## config.mk

```make
export PLATFORM = ihp-sg13g2
export DESIGN_NAME = alu_dispatch_unit
export DESIGN_NICKNAME = d
export VERILOG_FILES = /design/src/rtl/alu_dispatch_unit.sv
export SDC_FILE = /design/constraint.sdc
export NUM_CORES = 1
export LEC_CHECK = 0
export BUFFER_PORTS_ARGS = -buffer_cell sg13g2_buf_2
export CAP_MARGIN = 10
export CORE_UTILIZATION = 51
export CTS_BUF_LIST = sg13g2_buf_8
export DETAILED_ROUTE_END_ITERATION = 8
export HOLD_SLACK_MARGIN = 0.03
export PLACE_DENSITY = 0.83
export SYNTH_ARGS = -nofsm -noshare
export SYNTH_HDL_FRONTEND = slang
export SYNTH_SLANG_ARGS = --single-unit
```

## constraint.sdc

```tcl
create_clock -name clk -period 1.9 [get_ports clk]
set_input_delay 0.19 -clock clk [delete_from_list [all_inputs] [get_ports clk]]
set_output_delay 0.19 -clock clk [all_outputs]
set_load 0.05 [all_outputs]
```

## src/rtl/alu_dispatch_unit.sv

```systemverilog
// Dispatches one RV64 integer instruction to the ALU over the trigger/idle handshake and returns the result on a valid/ready writeback port.
// Optional WAIT-state watchdog is enabled by defining ALU_DISPATCH_TIMEOUT_EN.
module alu_dispatch_unit #(
    parameter int OPERAND_WIDTH  = 64,
    parameter int OPCODE_WIDTH   = 17,
    parameter int SETTLE_CYCLES  = 2,
    parameter int TIMEOUT_CYCLES = 256
) (
    input  logic                     clk,
    input  logic                     rst_n,
    input  logic                     inst_valid,
    output logic                     inst_ready,
    input  logic [31:0]              inst_word,
    input  logic [OPERAND_WIDTH-1:0] rs1_data,
    input  logic [OPERAND_WIDTH-1:0] rs2_data,
    output logic [OPERAND_WIDTH-1:0] operand_1,
    output logic [OPERAND_WIDTH-1:0] operand_2,
    output logic [OPCODE_WIDTH-1:0]  op_code,
    output logic                     alu_trig,
    input  logic                     alu_idle,
    input  logic [OPERAND_WIDTH-1:0] alu_result,
    output logic                     wb_valid,
    input  logic                     wb_ready,
    output logic [4:0]               wb_rd,
    output logic [OPERAND_WIDTH-1:0] wb_data,
    output logic                     wb_we,
    output logic                     wb_illegal,
    output logic                     wb_timeout
);

    localparam int CNT_W = $clog2(TIMEOUT_CYCLES + SETTLE_CYCLES + 1) + 1;

    localparam logic [6:0] OPC_OP     = 7'b0110011;
    localparam logic [6:0] OPC_OP_IMM = 7'b0010011;

    typedef enum logic [1:0] {
        ST_IDLE  = 2'd0,
        ST_ISSUE = 2'd1,
        ST_WAIT  = 2'd2,
        ST_WB    = 2'd3
    } state_e;

    state_e                   state_q;
    logic [CNT_W-1:0]         cnt_q;
    logic [OPERAND_WIDTH-1:0] operand_1_q;
    logic [OPERAND_WIDTH-1:0] operand_2_q;
    logic [OPCODE_WIDTH-1:0]  op_code_q;
    logic                     alu_trig_q;
    logic                     wb_valid_q;
    logic [4:0]               wb_rd_q;
    logic [OPERAND_WIDTH-1:0] wb_data_q;
    logic                     wb_we_q;
    logic                     wb_illegal_q;
    logic                     wb_timeout_q;

    logic [6:0]               opcode_s;
    logic [2:0]               funct3_s;
    logic [6:0]               funct7_s;
    logic [9:0]               funct10_s;
    logic [OPERAND_WIDTH-1:0] imm_s;
    logic [OPERAND_WIDTH-1:0] shamt_s;
    logic                     accept_s;
    logic                     settled_s;
    logic                     unused_s;

    logic [OPCODE_WIDTH-1:0]  op_code_d;
    logic [OPERAND_WIDTH-1:0] operand_2_d;
    logic                     illegal_d;

    assign opcode_s  = inst_word[6:0];
    assign funct3_s  = inst_word[14:12];
    assign funct7_s  = inst_word[31:25];
    // funct7 bits 5 and 6 are swapped so SUB lands on 0x200 and MUL on 0x008.
    assign funct10_s = {funct7_s[5], funct7_s[6], funct7_s[4:0], funct3_s};
    assign imm_s     = {{(OPERAND_WIDTH-12){inst_word[31]}}, inst_word[31:20]};
    assign shamt_s   = {{(OPERAND_WIDTH-6){1'b0}}, inst_word[25:20]};
    assign unused_s  = ^inst_word[19:15];

    assign accept_s  = inst_valid && inst_ready;
    assign settled_s = (cnt_q >= CNT_W'(SETTLE_CYCLES));

    assign inst_ready = (state_q == ST_IDLE) && alu_idle;
    assign operand_1  = operand_1_q;
    assign operand_2  = operand_2_q;
    assign op_code    = op_code_q;
    assign alu_trig   = alu_trig_q;
    assign wb_valid   = wb_valid_q;
    assign wb_rd      = wb_rd_q;
    assign wb_data    = wb_data_q;
    assign wb_we      = wb_we_q;
    assign wb_illegal = wb_illegal_q;
    assign wb_timeout = wb_timeout_q;

    // Instruction decode: ALU op_code, operand_2 source and legality.
    always_comb begin
        op_code_d   = {OPCODE_WIDTH{1'b0}};
        operand_2_d = rs2_data;
        illegal_d   = 1'b1;
        case (opcode_s)
            OPC_OP: begin
                op_code_d   = {funct10_s, opcode_s};
                operand_2_d = rs2_data;
                case (funct10_s)
                    10'h000, 10'h200, 10'h001, 10'h002, 10'h003,
                    10'h004, 10'h005, 10'h006, 10'h007, 10'h008: illegal_d = 1'b0;
                    default:                                      illegal_d = 1'b1;
                endcase
            end
            OPC_OP_IMM: begin
                op_code_d = {7'b0000000, funct3_s, opcode_s};
                if ((funct3_s == 3'b001) || (funct3_s == 3'b101)) begin
                    operand_2_d = shamt_s;
                    illegal_d   = (funct7_s[6:1] != 6'b000000);
                end else begin
                    operand_2_d = imm_s;
                    illegal_d   = 1'b0;
                end
            end
            default: begin
                op_code_d   = {OPCODE_WIDTH{1'b0}};
                operand_2_d = rs2_data;
                illegal_d   = 1'b1;
            end
        endcase
    end

    // Dispatch FSM with all ALU-side and writeback outputs registered.
    always_ff @(posedge clk or negedge rst_n) begin
        if (!rst_n) begin
            state_q      <= ST_IDLE;
            cnt_q        <= {CNT_W{1'b0}};
            operand_1_q  <= {OPERAND_WIDTH{1'b0}};
            operand_2_q  <= {OPERAND_WIDTH{1'b0}};
            op_code_q    <= {OPCODE_WIDTH{1'b0}};
            alu_trig_q   <= 1'b0;
            wb_valid_q   <= 1'b0;
            wb_rd_q      <= 5'd0;
            wb_data_q    <= {OPERAND_WIDTH{1'b0}};
            wb_we_q      <= 1'b0;
            wb_illegal_q <= 1'b0;
            wb_timeout_q <= 1'b0;
        end else begin
            alu_trig_q <= 1'b0;
            case (state_q)
                ST_IDLE: begin
                    if (accept_s) begin
                        wb_rd_q <= inst_word[11:7];
                        if (illegal_d) begin
                            // Illegal instructions never touch the ALU.
                            state_q      <= ST_WB;
                            wb_valid_q   <= 1'b1;
                            wb_data_q    <= {OPERAND_WIDTH{1'b0}};
                            wb_we_q      <= 1'b0;
                            wb_illegal_q <= 1'b1;
                            wb_timeout_q <= 1'b0;
                        end else begin
                            state_q     <= ST_ISSUE;
                            operand_1_q <= rs1_data;
                            operand_2_q <= operand_2_d;
                            op_code_q   <= op_code_d;
                            alu_trig_q  <= 1'b1;
                        end
                    end
                end
                ST_ISSUE: begin
                    state_q <= ST_WAIT;
                    cnt_q   <= {CNT_W{1'b0}};
                end
                ST_WAIT: begin
                    if (settled_s && alu_idle) begin
                        state_q      <= ST_WB;
                        wb_valid_q   <= 1'b1;
                        wb_data_q    <= alu_result;
                        wb_we_q      <= (wb_rd_q != 5'd0);
                        wb_illegal_q <= 1'b0;
                        wb_timeout_q <= 1'b0;
                    end
`ifdef ALU_DISPATCH_TIMEOUT_EN
                    else if (cnt_q == CNT_W'(TIMEOUT_CYCLES - 1)) begin
                        state_q      <= ST_WB;
                        wb_valid_q   <= 1'b1;
                        wb_data_q    <= {OPERAND_WIDTH{1'b0}};
                        wb_we_q      <= 1'b0;
                        wb_illegal_q <= 1'b0;
                        wb_timeout_q <= 1'b1;
                    end
`endif
                    else if (cnt_q != {CNT_W{1'b1}}) begin
                        cnt_q <= cnt_q + CNT_W'(1);
                    end
                end
                ST_WB: begin
                    if (wb_ready) begin
                        state_q    <= ST_IDLE;
                        wb_valid_q <= 1'b0;
                    end
                end
                default: begin
                    state_q    <= ST_IDLE;
                    wb_valid_q <= 1'b0;
                end
            endcase
        end
    end

endmodule

```

* Yosys cells after proc, flatten, opt, wreduce, memory -nomap -nowiden *
Cells that the tools add are included.

operators by class
  add/sub/neg operators = 1
  multipliers = 0
  divide/modulo/power cells = 0
  order comparisons = 1
  equal/unequal tests = 23
  shift-type cells = 0
  muxes and demuxes = 33
  bitwise logic cells = 1
  reduce and logical (&&, ||, !) cells = 18

operator list
  kind                                                                                   number
  64-bit 2-to-1 mux                                                                      5
  64-bit case mux with 2 select lines                                                    1
  10-bit by 3-bit == test with 1-bit output (second input constant)                      4
  17-bit case mux with 2 select lines                                                    1
  10-bit by 2-bit == test with 1-bit output (second input constant)                      2
  10-bit 2-to-1 mux                                                                      2
  10-bit case mux with 2 select lines                                                    1
  1-bit 2-to-1 mux                                                                       13
  2-bit inequality test (second input constant)                                          6
  10-bit by 1-bit adder with 10-bit output (second input constant)                       1
  10-bit by 1-bit == test with 1-bit output (second input constant)                      1
  10-bit == test (second input constant)                                                 1
  10-bit by 4-bit == test with 1-bit output (second input constant)                      1
  10-bit by 2-bit greater-or-equal comparator with 1-bit output (second input constant)  1
  10-bit logical NOT                                                                     1
  10-bit inequality test (second input constant)                                         1
  10-bit OR reduction                                                                    1
  3-bit AND reduction                                                                    3
  2-bit 2-to-1 mux                                                                       4
  1-bit case mux with 2 select lines                                                     4
  2-bit case mux with 4 select lines                                                     1
  7-bit by 5-bit == test with 1-bit output (second input constant)                       1
  7-bit by 6-bit == test with 1-bit output (second input constant)                       1
  6-bit nonzero test                                                                     1
  other kinds (15)                                                                       19

storage, ports and cells
  flip-flop bits (word level) = 231
  bits in latches = 0
  bits in writable memories = 0
  memory bits (read-only) = 0
  output and inout bits = 220
  logic and storage cells = 89
  memories = 0

* Logic depth before layout (Yosys ltp) *
Gate-level depths: netlist of the first run.

  word-level depth = 7
  mapped depth = 9
  gate-level depth less buffers = 5

* Worst setup path after synthesis of the first run *
No wires, ideal clock.

  path type = register to register
  from = reg state_q[0]
  to = reg op_code_q[10], in the netlist op_code[10]
  library setup time = 123 ps
  arrival time = 1430 ps
  setup slack = 346 ps
  cell stages (with the launch flop) = 10
  path buffers = 4
  clock period less this slack = 1554 ps
  path through = dfrbpq_1 -> buf_1 -> nor2b_1 -> nor2b_1 -> nand2_1 -> a21oi_2 -> buf_8 -> buf_16 -> buf_16 -> mux2_1

on the way
  word-level cells in the longest chain between the ends = 4

RTL lines
  item                           line  RTL
  start, declared                43    state_e state_q;
  start signal, assigned         130   state_q <= ST_IDLE;
  start signal, assigned         150   state_q <= ST_WB;
  start signal, assigned         157   state_q <= ST_ISSUE;
  2-bit logical NOT              82    assign inst_ready = (state_q == ST_IDLE) && alu_idle;
  1-bit logical AND              82
  via inst_ready                 12    output logic inst_ready,
  1-bit logical AND              79    assign accept_s = inst_valid && inst_ready;
  3-bit AND reduction (no line)  -
  end signal, assigned           134   op_code_q <= {OPCODE_WIDTH{1'b0}};
  end signal, assigned           160   op_code_q <= op_code_d;
  end, declared                  47    logic [OPCODE_WIDTH-1:0] op_code_q;

The timed path passes the listed nets, and every way through them passes these cells.
A chain may end at the register's enable or synchronous reset.

* Worst setup path in the final report of the first run *
  from = in inst_word[31]
  to = reg operand_1_q[24], in the netlist operand_1[24]

on the way
  word-level cells in the longest chain between the ends = 6
  elaborated cells between the ends (all ways) = 17
  those cells by class = eq/ne: 9; mux: 3; bitwise: 1; reduce/logical: 4

RTL lines
  item                                          line  RTL
  start, declared                               13    input logic [31:0] inst_word,
  10-bit == test, or another cell as far along  103   case (funct10_s)
  10-bit OR reduction                           103
  1-bit 2-to-1 mux                              103
  1-bit case mux with 2 select lines (*)        99    case (opcode_s)
  1-bit inverter (no line) (*)                  -
  3-bit AND reduction (no line) (*)             -
  end signal, assigned                          132   operand_1_q <= {OPERAND_WIDTH{1'b0}};
  end signal, assigned                          158   operand_1_q <= rs1_data;
  end, declared                                 45    logic [OPERAND_WIDTH-1:0] operand_1_q;

Every way passes the cells marked *; elsewhere a longest branch is shown, timed or not.

==> results of run 1 <==
[layout make-up]
type	instances	area share
clock inverters	2	0.000958
tie cells	4	0.00118
repair buffers	597	0.217
clock buffers	41	0.0393
inverters	7	0.00155
flip-flops and latches	225	0.448
multi-input cells	643	0.292
[per-stage QoR]
stage | setup slack, ns | cells
floorplan | 0.346 | 964
global route | 0.276 | 1519
finish | 0.340 | 1519
detailed placement | 0.0665 | 1476
CTS | 0.374 | 1519
global placement | 0.0846 | 1476
[flip-flops by register name, summed over array words and instances (netlist names)]
| register | count |
|---|---|
| alu_trig | 1 |
| op_code | 12 |
| wb_data | 64 |
| wb_valid | 1 |
| operand_2 | 64 |
| wb_rd | 5 |
| state_q | 2 |
| cnt_q | 10 |
| wb_illegal | 1 |
| operand_1 | 64 |
| wb_we | 1 |
[worst register-to-register path, stage delays in order (launching register included)]
cell and delay (ns):
dfrbpq_1 0.22, nor3_1 0.23, nand3_1 0.16, and3_1 0.20, buf_2 0.17, buf_1 0.15
nand2_1 0.10, nand3_1 0.12
[power by group]
group	internal [mW]	switching, mW
Sequential	7.58	0.408
Combinational	1.37	2.55
Clock	1.60	1.21
Total	10.5	4.17
[placed cells by master, fill, tap and decap left out, types with 3 or more instances in the layout]
cell and instances:
buf_2 460, or2_1 3, nand3_1 68, a21o_1 57
o21ai_1 79, inv_1 8, and2_1 6, nand2_1 158
dfrbpq_1 225, nand4_1 6, buf_1 125, buf_8 52
mux2_1 148, a21oi_1 4, nor2b_1 77, and3_1 4
a221oi_1 3, tielo 4, nor2_1 8, nand2b_1 8
[synth_stat cells (all sizes together)]
master | count | share of area
a221oi | 3 | 0.0022
nor2b | 77 | 0.036
nand2 | 159 | 0.060
dfrbpq | 225 | 0.57
a21o | 57 | 0.037
or2 | 3 | 0.0014
or4 | 2 | 0.0015
nand4 | 6 | 0.0034
mux2 | 148 | 0.14
buf | 85 | 0.057
nand3 | 68 | 0.032
o21ai | 79 | 0.037
nor2 | 8 | 0.0030
and2 | 6 | 0.0028
and4 | 2 | 0.0015
nor3 | 2 | 0.00094
inv | 7 | 0.0020
nor4 | 4 | 0.0034
nand2b | 9 | 0.0045
a21oi | 6 | 0.0034
tielo | 1 | 0.00037
and3 | 4 | 0.0026
[logic make-up (layout without fill, tap and decap cells)]
group,Yosys count,count (layout)
flip-flops,225,225
AO/OA/AOI/OAI,145,145
buffers and inverters,92,647
other,1,4
AND/OR/NAND/NOR,350,350
multiplexers,148,148
[worst min-delay path by stage]
stage                start           to  depth (start not counted)
3_3_place_gp   op_code[13]  op_code[13]                          1
5_1_grt           wb_ready   state_q[0]                          2
2_1_floorplan     wb_ready   state_q[0]                          1
3_5_place_dp   op_code[14]  op_code[14]                          1
4_1_cts           wb_ready   state_q[0]                          2
6_report          wb_ready   state_q[0]                          2
[layer usage]
layer	track usage	share of wire	up-vias
Metal1	-	-	4565
Metal2	0.266	0.50	4086
Metal3	0.190	0.48	163
Metal4	0.00373	0.021	0
Metal5	0	0	-
==> impl_metrics.py, run 1 <==
metrics = {
    "min_path": {
        "min_path_type": "in2reg",
    },
    "worst_setup_path": {
        "rrSetupSlack_ns": 0.42,
        "cp-end-kind": "flip-flop",
        "crit_family": "simple AND/OR/NAND/NOR gates",
        "path_depth": 10,
        "critPathMaxStageDelay_ns": 0.26,
        "worstPathRequired_ns": 2.05,
        "crit_start": "inst_word[31]",
        "worstPathArrival_ns": 1.71,
        "path_cells": "buf_2, nor4_1, buf_1, nor2b_1, nand4_1, a21oi_2, buf_8, buf_8, buf_1, mux2_1",
        "crit_type": "in2reg",
        "rr_endpoint": "wb_data[37]",
        "cp_max_fo": 8,
        "reg2reg_from": "cnt_q[7]",
        "r2r_cells": 7,
        "endpoint": "operand_1[24]",
        "path_buf_inv": 5,
        "worstSetupStartpointType": "input pin",
        "crit_slowest_cell": "nor4_1",
    },
    "clock_network": {
        "cts_tree": "built",
        "clockBufferDepth": 3,
        "cts_buffers": 38,
        "cts_setup_buffers": 0,
        "root_buffer": "buf_8",
        "cts.repair.resized": 0,
        "clk_pin_slew_ns": 0.03,
        "htree_levels": 3,
        "postCtsHoldBufs": 0,
        "clock_latency_ns": 0.27,
        "cts_sinks": 225,
    },
    "detailed_routing": {
        "drt-total-wl_um": 47500,
        "vias": 8814,
        "drt-metal2-wl_um": 24000,
        "drt-initial-drc-count": 426,
        "drt_pre_antenna_iters": 5,
        "wl_metal4_um": 993,
        "dr_wl_metal3_um": 22600,
        "ant_nets": 0,
        "drc": 0,
        "wl_per_cell_um": 31.3,
        "viasPerCell": 5.80,
    },
    "global_routing": {
        "grt_overflow": 0,
        "grt_antenna_before_repair": 0,
        "grt_pass1_vias": 9311,
        "grt_max_degree": 9,
        "grt_pass1_wl_um": 68900,
        "grt_usage": 0.113,
    },
    "pwr": {
        "p_leak_nw": 993,
        "pwr_density_cell_nw_per_um2": 598,
        "irDropWorstVdd_mv": 17.7,
        "p_total_mw": 14.7,
    },
    "synthesis": {
        "ys_seq_area_frac": 0.569,
        "synthSimpleGateAreaFrac": 0.153,
        "synth_cells": 961,
        "synth_mux_area_frac": 0.139,
        "synth_comb_area_leader": "simple AND/OR/NAND/NOR gates",
        "ys_types": 29,
        "synthXorXnorAreaFrac": 0,
        "yosys_warnings": 1,
        "ys_seq_elements": 225,
        "avgSynthCellArea_um2": 20.2,
        "netlist_area_um2": 19400,
        "synth_compound_area_frac": 0.0800,
    },
    "floorplan": {
        "fp.coreArea_um2": 37500,
        "dieArea_um2": 52800,
        "die_h_um": 230,
        "start_util": 0.517,
        "die_x_um": 230,
        "rows": 51,
        "io_pins": 449,
        "tap-cell-count": 0,
    },
    "sta": {
        "rsz0062_at_grt": "no",
        "drv_slew": 0,
        "setup_viol": 0,
        "fin_hold_ws_ns": 0.0690,
        "fanout_violations": 0,
        "slew-limit-headroom": 0.896,
        "fin_crit_sh": 0.821,
        "fin_worst_skew_ns": 0.00623,
        "worst_pin_slew_ns": 0.262,
        "finalHoldViolations": 0,
        "tns_ns": 0,
        "min_period_ns": 1.56,
        "fmax_ghz": 0.641,
    },
    "outcome": {
        "status": "complete, no violations",
    },
    "placed_design": {
        "portBuffers": 439,
        "dpl.hpwl_um": 39000,
        "place_congestion": 0.627,
        "placement.cell_area_um2": 23600,
    },
    "layout": {
        "layout.nets": 1745,
        "multiInputGateArea_um2": 7190,
        "syn_to_final_growth_pct": 27.1,
        "design_area_um2": 24600,
        "drive_above_1_share": 0.342,
        "final-seq-area_um2": 11000,
        "fin_util": 0.657,
        "diodes": 0,
        "nFillCells": 1744,
    },
    "flow_run": {
        "drv_cap": 0,
    },
}
(Power assumes the default switching activity.)
==> run 2, diff against run 1 <==
--- a/config.mk
+++ b/config.mk
@@ -5,13 +5,14 @@
 export SDC_FILE = /design/constraint.sdc
 export NUM_CORES = 1
 export LEC_CHECK = 0
+export ABC_AREA = 1
 export BUFFER_PORTS_ARGS = -buffer_cell sg13g2_buf_2
 export CAP_MARGIN = 10
 export CORE_UTILIZATION = 51
 export CTS_BUF_LIST = sg13g2_buf_8
 export DETAILED_ROUTE_END_ITERATION = 8
 export HOLD_SLACK_MARGIN = 0.03
-export PLACE_DENSITY = 0.83
+export PLACE_DENSITY = 0.84
 export SYNTH_ARGS = -nofsm -noshare
 export SYNTH_HDL_FRONTEND = slang
 export SYNTH_SLANG_ARGS = --single-unit
==> constraint.sdc (replaced) <==
create_clock -name clk -period 1.5 [get_ports clk]
set_input_delay 0.15 -clock clk [delete_from_list [all_inputs] [get_ports clk]]
set_output_delay 0.15 -clock clk [all_outputs]
set_load 0.05 [all_outputs]
==> run 2 against run 1 <==
  * Sequential cell count unchanged
  * Final area about the same
  * Global-route usage rose by 0.71 points
  * Critical path depth increased by 3
  * First-iteration DRC count is 17% higher
  * Synthesized cell count grew 17%
  * Sequential share of layout area hardly changed
  * Power is 24% higher
  * Register-to-register slack worse by 0.35 ns
  * Clock power up 25%
  * Worst setup slack got worse by 0.27 ns
==> impl_metrics.py, run 2 <==
metrics = {
    "outcome": {
        "status": "complete, no violations",
    },
    "sta": {
        "tns_ns": 0,
        "fmax_ghz": 0.699,
        "setup_viol": 0,
        "min_period_ns": 1.43,
        "fin_hold_ws_ns": 0.0513,
        "fanout_violations": 0,
        "finalHoldViolations": 0,
        "worst_slack_ns": 0.0698,
        "fin_worst_skew_ns": 0.00926,
        "fin_crit_sh": 0.953,
        "worst_pin_slew_ns": 0.237,
        "slew-limit-headroom": 0.905,
        "drv_slew": 0,
    },
    "synthesis": {
        "ys_seq_elements": 225,
        "synth_commonest_cells": "nand2_1 (283), dfrbpq_1 (225), o21ai_1 (152)",
        "yosys.area.top_type": "dfrbpq_1",
        "yosys_warnings": 1,
        "ys_seq_area_frac": 0.597,
        "ys_types": 25,
        "avgSynthCellArea_um2": 16.4,
        "synthMostInstantiatedCell": "nand2_1",
        "yosys-top-cells-area": "dfrbpq_1 (60%), nand2_1 (11%), o21ai_1 (7.5%)",
        "synth_top_area_frac": 0.597,
        "synth_cells": 1125,
        "synth-main-ff-cell": "dfrbpq_1",
        "netlist_area_um2": 18500,
    },
    "worst_setup_path": {
        "worstPathArrival_ns": 1.58,
        "rrSetupSlack_ns": 0.07,
        "cp-end-kind": "flip-flop",
        "worstPathRequired_ns": 1.65,
        "worstSetupStartpointType": "flip-flop",
        "crit_type": "reg2reg",
        "cp_max_fo": 8,
        "r2r_cells": 13,
    },
    "clock_network": {
        "cts_tree": "built",
        "cts_buffers": 38,
        "clockBufferDepth": 3,
        "clock_latency_ns": 0.27,
        "cts_sinks": 225,
        "root_buffer": "buf_8",
        "htree_levels": 3,
        "clk_pin_slew_ns": 0.03,
    },
    "floorplan": {
        "die_x_um": 225,
        "rows": 49,
        "tap-cell-count": 0,
        "dieArea_um2": 50700,
        "fp.coreArea_um2": 35100,
        "start_util": 0.526,
        "die_h_um": 225,
        "io_pins": 449,
    },
    "detailed_routing": {
        "drc": 0,
        "ant_nets": 0,
        "drt_pre_antenna_iters": 4,
        "viasPerCell": 5.57,
        "wl_per_cell_um": 27.8,
        "vias": 9627,
        "drt-initial-drc-count": 499,
        "drt-total-wl_um": 48100,
    },
    "layout": {
        "nFillCells": 1619,
        "layout.nets": 1954,
        "design_area_um2": 24600,
        "drive_above_1_share": 0.341,
        "syn_to_final_growth_pct": 33.4,
        "final_cell_mix": "buf_2 (475), nand2_1 (283), dfrbpq_1 (225), o21ai_1 (152), buf_1 (126)",
        "layout_commonest_cell": "buf_2",
        "diodes": 0,
    },
    "flow_run": {
        "drv_cap": 0,
    },
    "global_routing": {
        "grt_pass1_vias": 9644,
        "grt_overflow": 0,
        "grt_antenna_before_repair": 0,
        "grt_max_degree": 9,
        "grt_pass1_wl_um": 70900,
        "grt_usage": 0.120,
    },
    "placed_design": {
        "placement.cell_area_um2": 23500,
        "pre_cts_slack_ns": -0.220,
        "place_congestion": 0.644,
        "dpl.hpwl_um": 39900,
        "portBuffers": 439,
    },
    "pwr": {
        "irDropWorstVdd_mv": 13.0,
        "cellInternalPower_mw": 13.1,
        "pwr_density_cell_nw_per_um2": 742,
        "power.clock.fraction": 0.193,
        "p_leak_nw": 837,
        "combPwrFrac": 0.273,
        "sw_frac_of_total": 0.281,
        "seq_power_share": 0.534,
        "p_sw_mw": 5.12,
    },
    "min_path": {
        "hold_depth": 3,
        "min_path_type": "in2reg",
    },
}
## run 2: kinds of logic (layout without fill, tap and decap cells)
kind of cell,Yosys count,count (layout),share of synthesized area
AO/OA/AOI/OAI,214,214,0.105
buffers and inverters,174,774,0.0693
flip-flops,225,225,0.597
multiplexers,5,5,0.00491
other,1,4,0.000393
AND/OR/NAND/NOR,506,506,0.223
## run 2: repair_timing
item                                    in CTS  in global routing
gates resized for setup                      1                 13
pin swaps                                    1                  4
hold endpoints to repair                     0                  1
setup buffers                                0                  3
hold buffers                                 0                  1
endpoints found under the setup margin       1                 78
## run 2: power by group through the flow
stage	logic [mW]	clock network (mW)	registers [mW]
2_1_floorplan	1.81	0	11.0
3_3_place_gp	4.68	0	9.81
3_5_place_dp	4.82	0	9.81
4_1_cts	4.83	3.54	9.75
5_1_grt	5.34	3.76	9.81
6_report	5.00	3.52	9.75
## run 2: through the flow
stage          power (mW)   util  std cells
2_1_floorplan        12.8      -       1128
3_3_place_gp         14.5  0.669       1680
3_5_place_dp         14.6  0.669       1681
4_1_cts              18.1  0.698       1724
5_1_grt              18.9  0.701       1728
6_report             18.3  0.701       1728
## run 2: critical path: stages, from the launching register on
cell      delay [ns]
dfrbpq_1        0.20
inv_2           0.07
and3_2          0.16
nand2_2         0.06
inv_2           0.05
nor3_1          0.05
nand2b_2        0.14
nor2_2          0.08
buf_8           0.09
nand2_2         0.08
buf_8           0.11
buf_1           0.10
nand2_1         0.05
nand2_1         0.05
## run 2: metal layers
| layer | vias to the layer above | track usage | routed length [um] |
|---|---|---|---|
| Metal5 | - | 0 | 0 |
| Metal4 | 0 | 0 | 1060 |
| Metal3 | 223 | 0.202 | 22600 |
| Metal2 | 4405 | 0.287 | 24400 |
| Metal1 | 4999 | - | - |
## run 2: final cells by class
type	count	area (um2)	area share
inverter	92	512	0.0208
multi-input combinational	725	6170	0.251
tie	4	29.0	0.00118
sequential	225	11000	0.448
clock inverter	2	23.6	0.000958
clock buffer	41	967	0.0393
timing repair buffer	639	5890	0.239
## run 2: final timing paths
kind,end,start
hold reg to reg,op_code[11],op_code[11]
setup / recovery,wb_data[9],state_q[1]
hold / removal,operand_1[21],rs1_data[21]
min in group asynchronous,cnt_q[3],rst_n
setup reg to reg,wb_data[9],state_q[1]
max in group asynchronous,operand_2[18],rst_n
==> run 3, diff against run 2 <==
--- a/config.mk
+++ b/config.mk
@@ -8,6 +8,7 @@
 export ABC_AREA = 1
 export BUFFER_PORTS_ARGS = -buffer_cell sg13g2_buf_2
 export CAP_MARGIN = 10
+export CORE_ASPECT_RATIO = 1.25
 export CORE_UTILIZATION = 51
 export CTS_BUF_LIST = sg13g2_buf_8
 export DETAILED_ROUTE_END_ITERATION = 8
==> run 3 against run 2 <==
  * Power decreased by 0.79%
  * Combinational power decreased by 3%
  * Die area increased by 0.16%
  * Worst hold slack improved by 0.0035 ns
  * Wire length decreased by 0.74%
  * Largest power group unchanged
  * Register-to-register slack improved by 0.02 ns
  * Critical path type unchanged
  * Via count increased by 1.5%
  * Sequential power about the same
  * Global-route usage decreased by 0.067 points
  * Clock skew decreased by 0.0042 ns
  * Largest cell class unchanged
  * Cell count increased by 0.41%
==> impl_metrics.py, run 3 (synthesis gave the netlist of run 2 again) <==
metrics = {
    "outcome": {
        "status": "complete, no violations",
    },
    "layout": {
        "stdcell_count": 1735,
        "final_cell_mix": "buf_2 (467), nand2_1 (283), dfrbpq_1 (224), o21ai_1 (152), buf_1 (137)",
        "nFillCells": 1588,
        "diodes": 0,
        "layout_commonest_cell": "buf_2",
        "design_area_um2": 24600,
        "layout.nets": 1961,
        "fin_util": 0.700,
        "drive_above_1_share": 0.331,
        "syn_to_final_growth_pct": 33.5,
    },
    "clock_network": {
        "clk_pin_slew_ns": 0.03,
        "cts_sinks": 225,
        "htree_levels": 3,
        "cts_tree": "built",
        "clockBufferDepth": 3,
        "root_buffer": "buf_8",
        "clock_latency_ns": 0.27,
        "cts_buffers": 38,
    },
    "worst_setup_path": {
        "path_buf_inv": 5,
        "worstSetupStartpointType": "flip-flop",
        "worstPathArrival_ns": 1.56,
        "path_cells": "inv_4, and3_2, nand2_2, inv_2, nor3_1, nand2b_2, nor2_2, nand2_2, buf_8, buf_2, buf_2, nand2_1, nand2_1",
        "reg2reg_from": "state_q[1]",
        "critPathMaxStageDelay_ns": 0.20,
        "r2r_cells": 13,
        "worstPathRequired_ns": 1.65,
        "crit_slowest_cell": "dfrbpq_2",
        "cp_max_fo": 8,
        "rrSetupSlack_ns": 0.09,
        "cp-end-kind": "flip-flop",
        "crit_family": "simple AND/OR/NAND/NOR gates",
        "crit_type": "reg2reg",
        "rr_endpoint": "wb_data[13]",
    },
    "pwr": {
        "pwr_density_cell_nw_per_um2": 735,
        "irDropWorstVdd_mv": 19.3,
        "p_leak_nw": 851,
    },
    "placed_design": {
        "placement.cell_area_um2": 23400,
        "dp_cells": 1677,
        "portBuffers": 439,
        "dpl.hpwl_um": 39300,
        "place_congestion": 0.634,
    },
    "global_routing": {
        "grt_antenna_before_repair": 0,
        "grt_overflow": 0,
        "grt_max_degree": 9,
        "grt_usage": 0.120,
        "grt_pass1_vias": 9642,
        "grt_pass1_wl_um": 69700,
    },
    "sta": {
        "rsz0062_at_grt": "no",
        "drv_slew": 0,
        "worst_pin_slew_ns": 0.240,
        "fin_hold_ws_ns": 0.0548,
        "fin_crit_sh": 0.937,
        "finalHoldViolations": 0,
        "slew-limit-headroom": 0.904,
        "fanout_violations": 0,
        "fin_worst_skew_ns": 0.00506,
        "min_period_ns": 1.41,
        "fmax_ghz": 0.712,
        "setup_viol": 0,
    },
    "detailed_routing": {
        "vias": 9771,
        "drt-initial-drc-count": 731,
        "drc": 0,
        "viasPerCell": 5.63,
        "wl_per_cell_um": 27.5,
        "ant_nets": 0,
        "drt-total-wl_um": 47700,
        "drt_pre_antenna_iters": 5,
    },
    "floorplan": {
        "fp.coreArea_um2": 35200,
        "dieArea_um2": 50800,
        "die_h_um": 248,
        "die_x_um": 205,
        "tap-cell-count": 0,
        "start_util": 0.524,
        "io_pins": 449,
        "rows": 55,
    },
    "min_path": {
        "hold_depth": 3,
        "holdCritStartpoint": "rs1_data[29]",
        "min_path_type": "in2reg",
        "hold_end": "operand_1[29]",
    },
    "flow_run": {
        "drv_cap": 0,
    },
}
[run 3: cell types whose count changed in the layout (fill, tap and decap cells not counted), sizes merged]
cell / change
buf: -3
dlygate4sd3: +10
[run 3: area by class of cell]
type                            instances  area [um2]  area share
Multi-Input combinational cell        725        6160       0.250
Inverter                               92         515      0.0209
Clock buffer                           41         967      0.0392
Timing Repair Buffer                  646        5930       0.241
Sequential cell                       225       11000       0.447
Clock inverter                          2        23.6    0.000957
Tie cell                                4        29.0     0.00118
[run 3: routing by layer]
layer	track usage	vias to the layer above	wire [um]
Metal4	0.00147	2	1400
Metal1	-	5008	-
Metal3	0.203	227	22900
Metal5	0	-	12
Metal2	0.281	4534	23400
[run 3: power breakdown]
part,internal (mW),switching [mW]
Combinational,1.62,3.23
Clock,2.03,1.49
Sequential,9.40,0.347
[run 3: worst max-delay path by stage]
stage	start	to	slack (ns)	cells after the start
floorplan	state_q[0]	wb_data[33]	0.13	12
global placement	inst_word[4]	op_code[4]	0.05	12
detailed placement	inst_word[4]	operand_2[42]	-0.15	13
CTS	state_q[1]	wb_data[13]	0.04	13
global route	state_q[1]	wb_data[43]	0.006	13
finish	state_q[1]	wb_data[13]	0.09	13
[run 3: worst reg2reg max path, stage by stage (launching register included)]
cell	delay, ns
dfrbpq_2	0.20
inv_4	0.04
and3_2	0.16
nand2_2	0.06
inv_2	0.05
nor3_1	0.05
nand2b_2	0.13
nor2_2	0.10
nand2_2	0.10
buf_8	0.11
buf_2	0.08
buf_2	0.11
nand2_1	0.05
nand2_1	0.05
[run 3: through the flow]
stage	setup slack (ns)	setup TNS, ns	power (mW)
detailed placement	-0.152	-2.37	14.6
finish	0.0948	0	18.1
global placement	0.0502	0	14.4
CTS	0.0447	0	18.1
floorplan	0.129	0	12.8
global route	0.00603	0	18.8
[run 3: repair_timing]
action,in CTS,in global routing
hold buffers,3,8
endpoints found under the hold margin,3,8
gates resized for setup,0,8
setup buffers,0,4
setup endpoints to repair,0,59
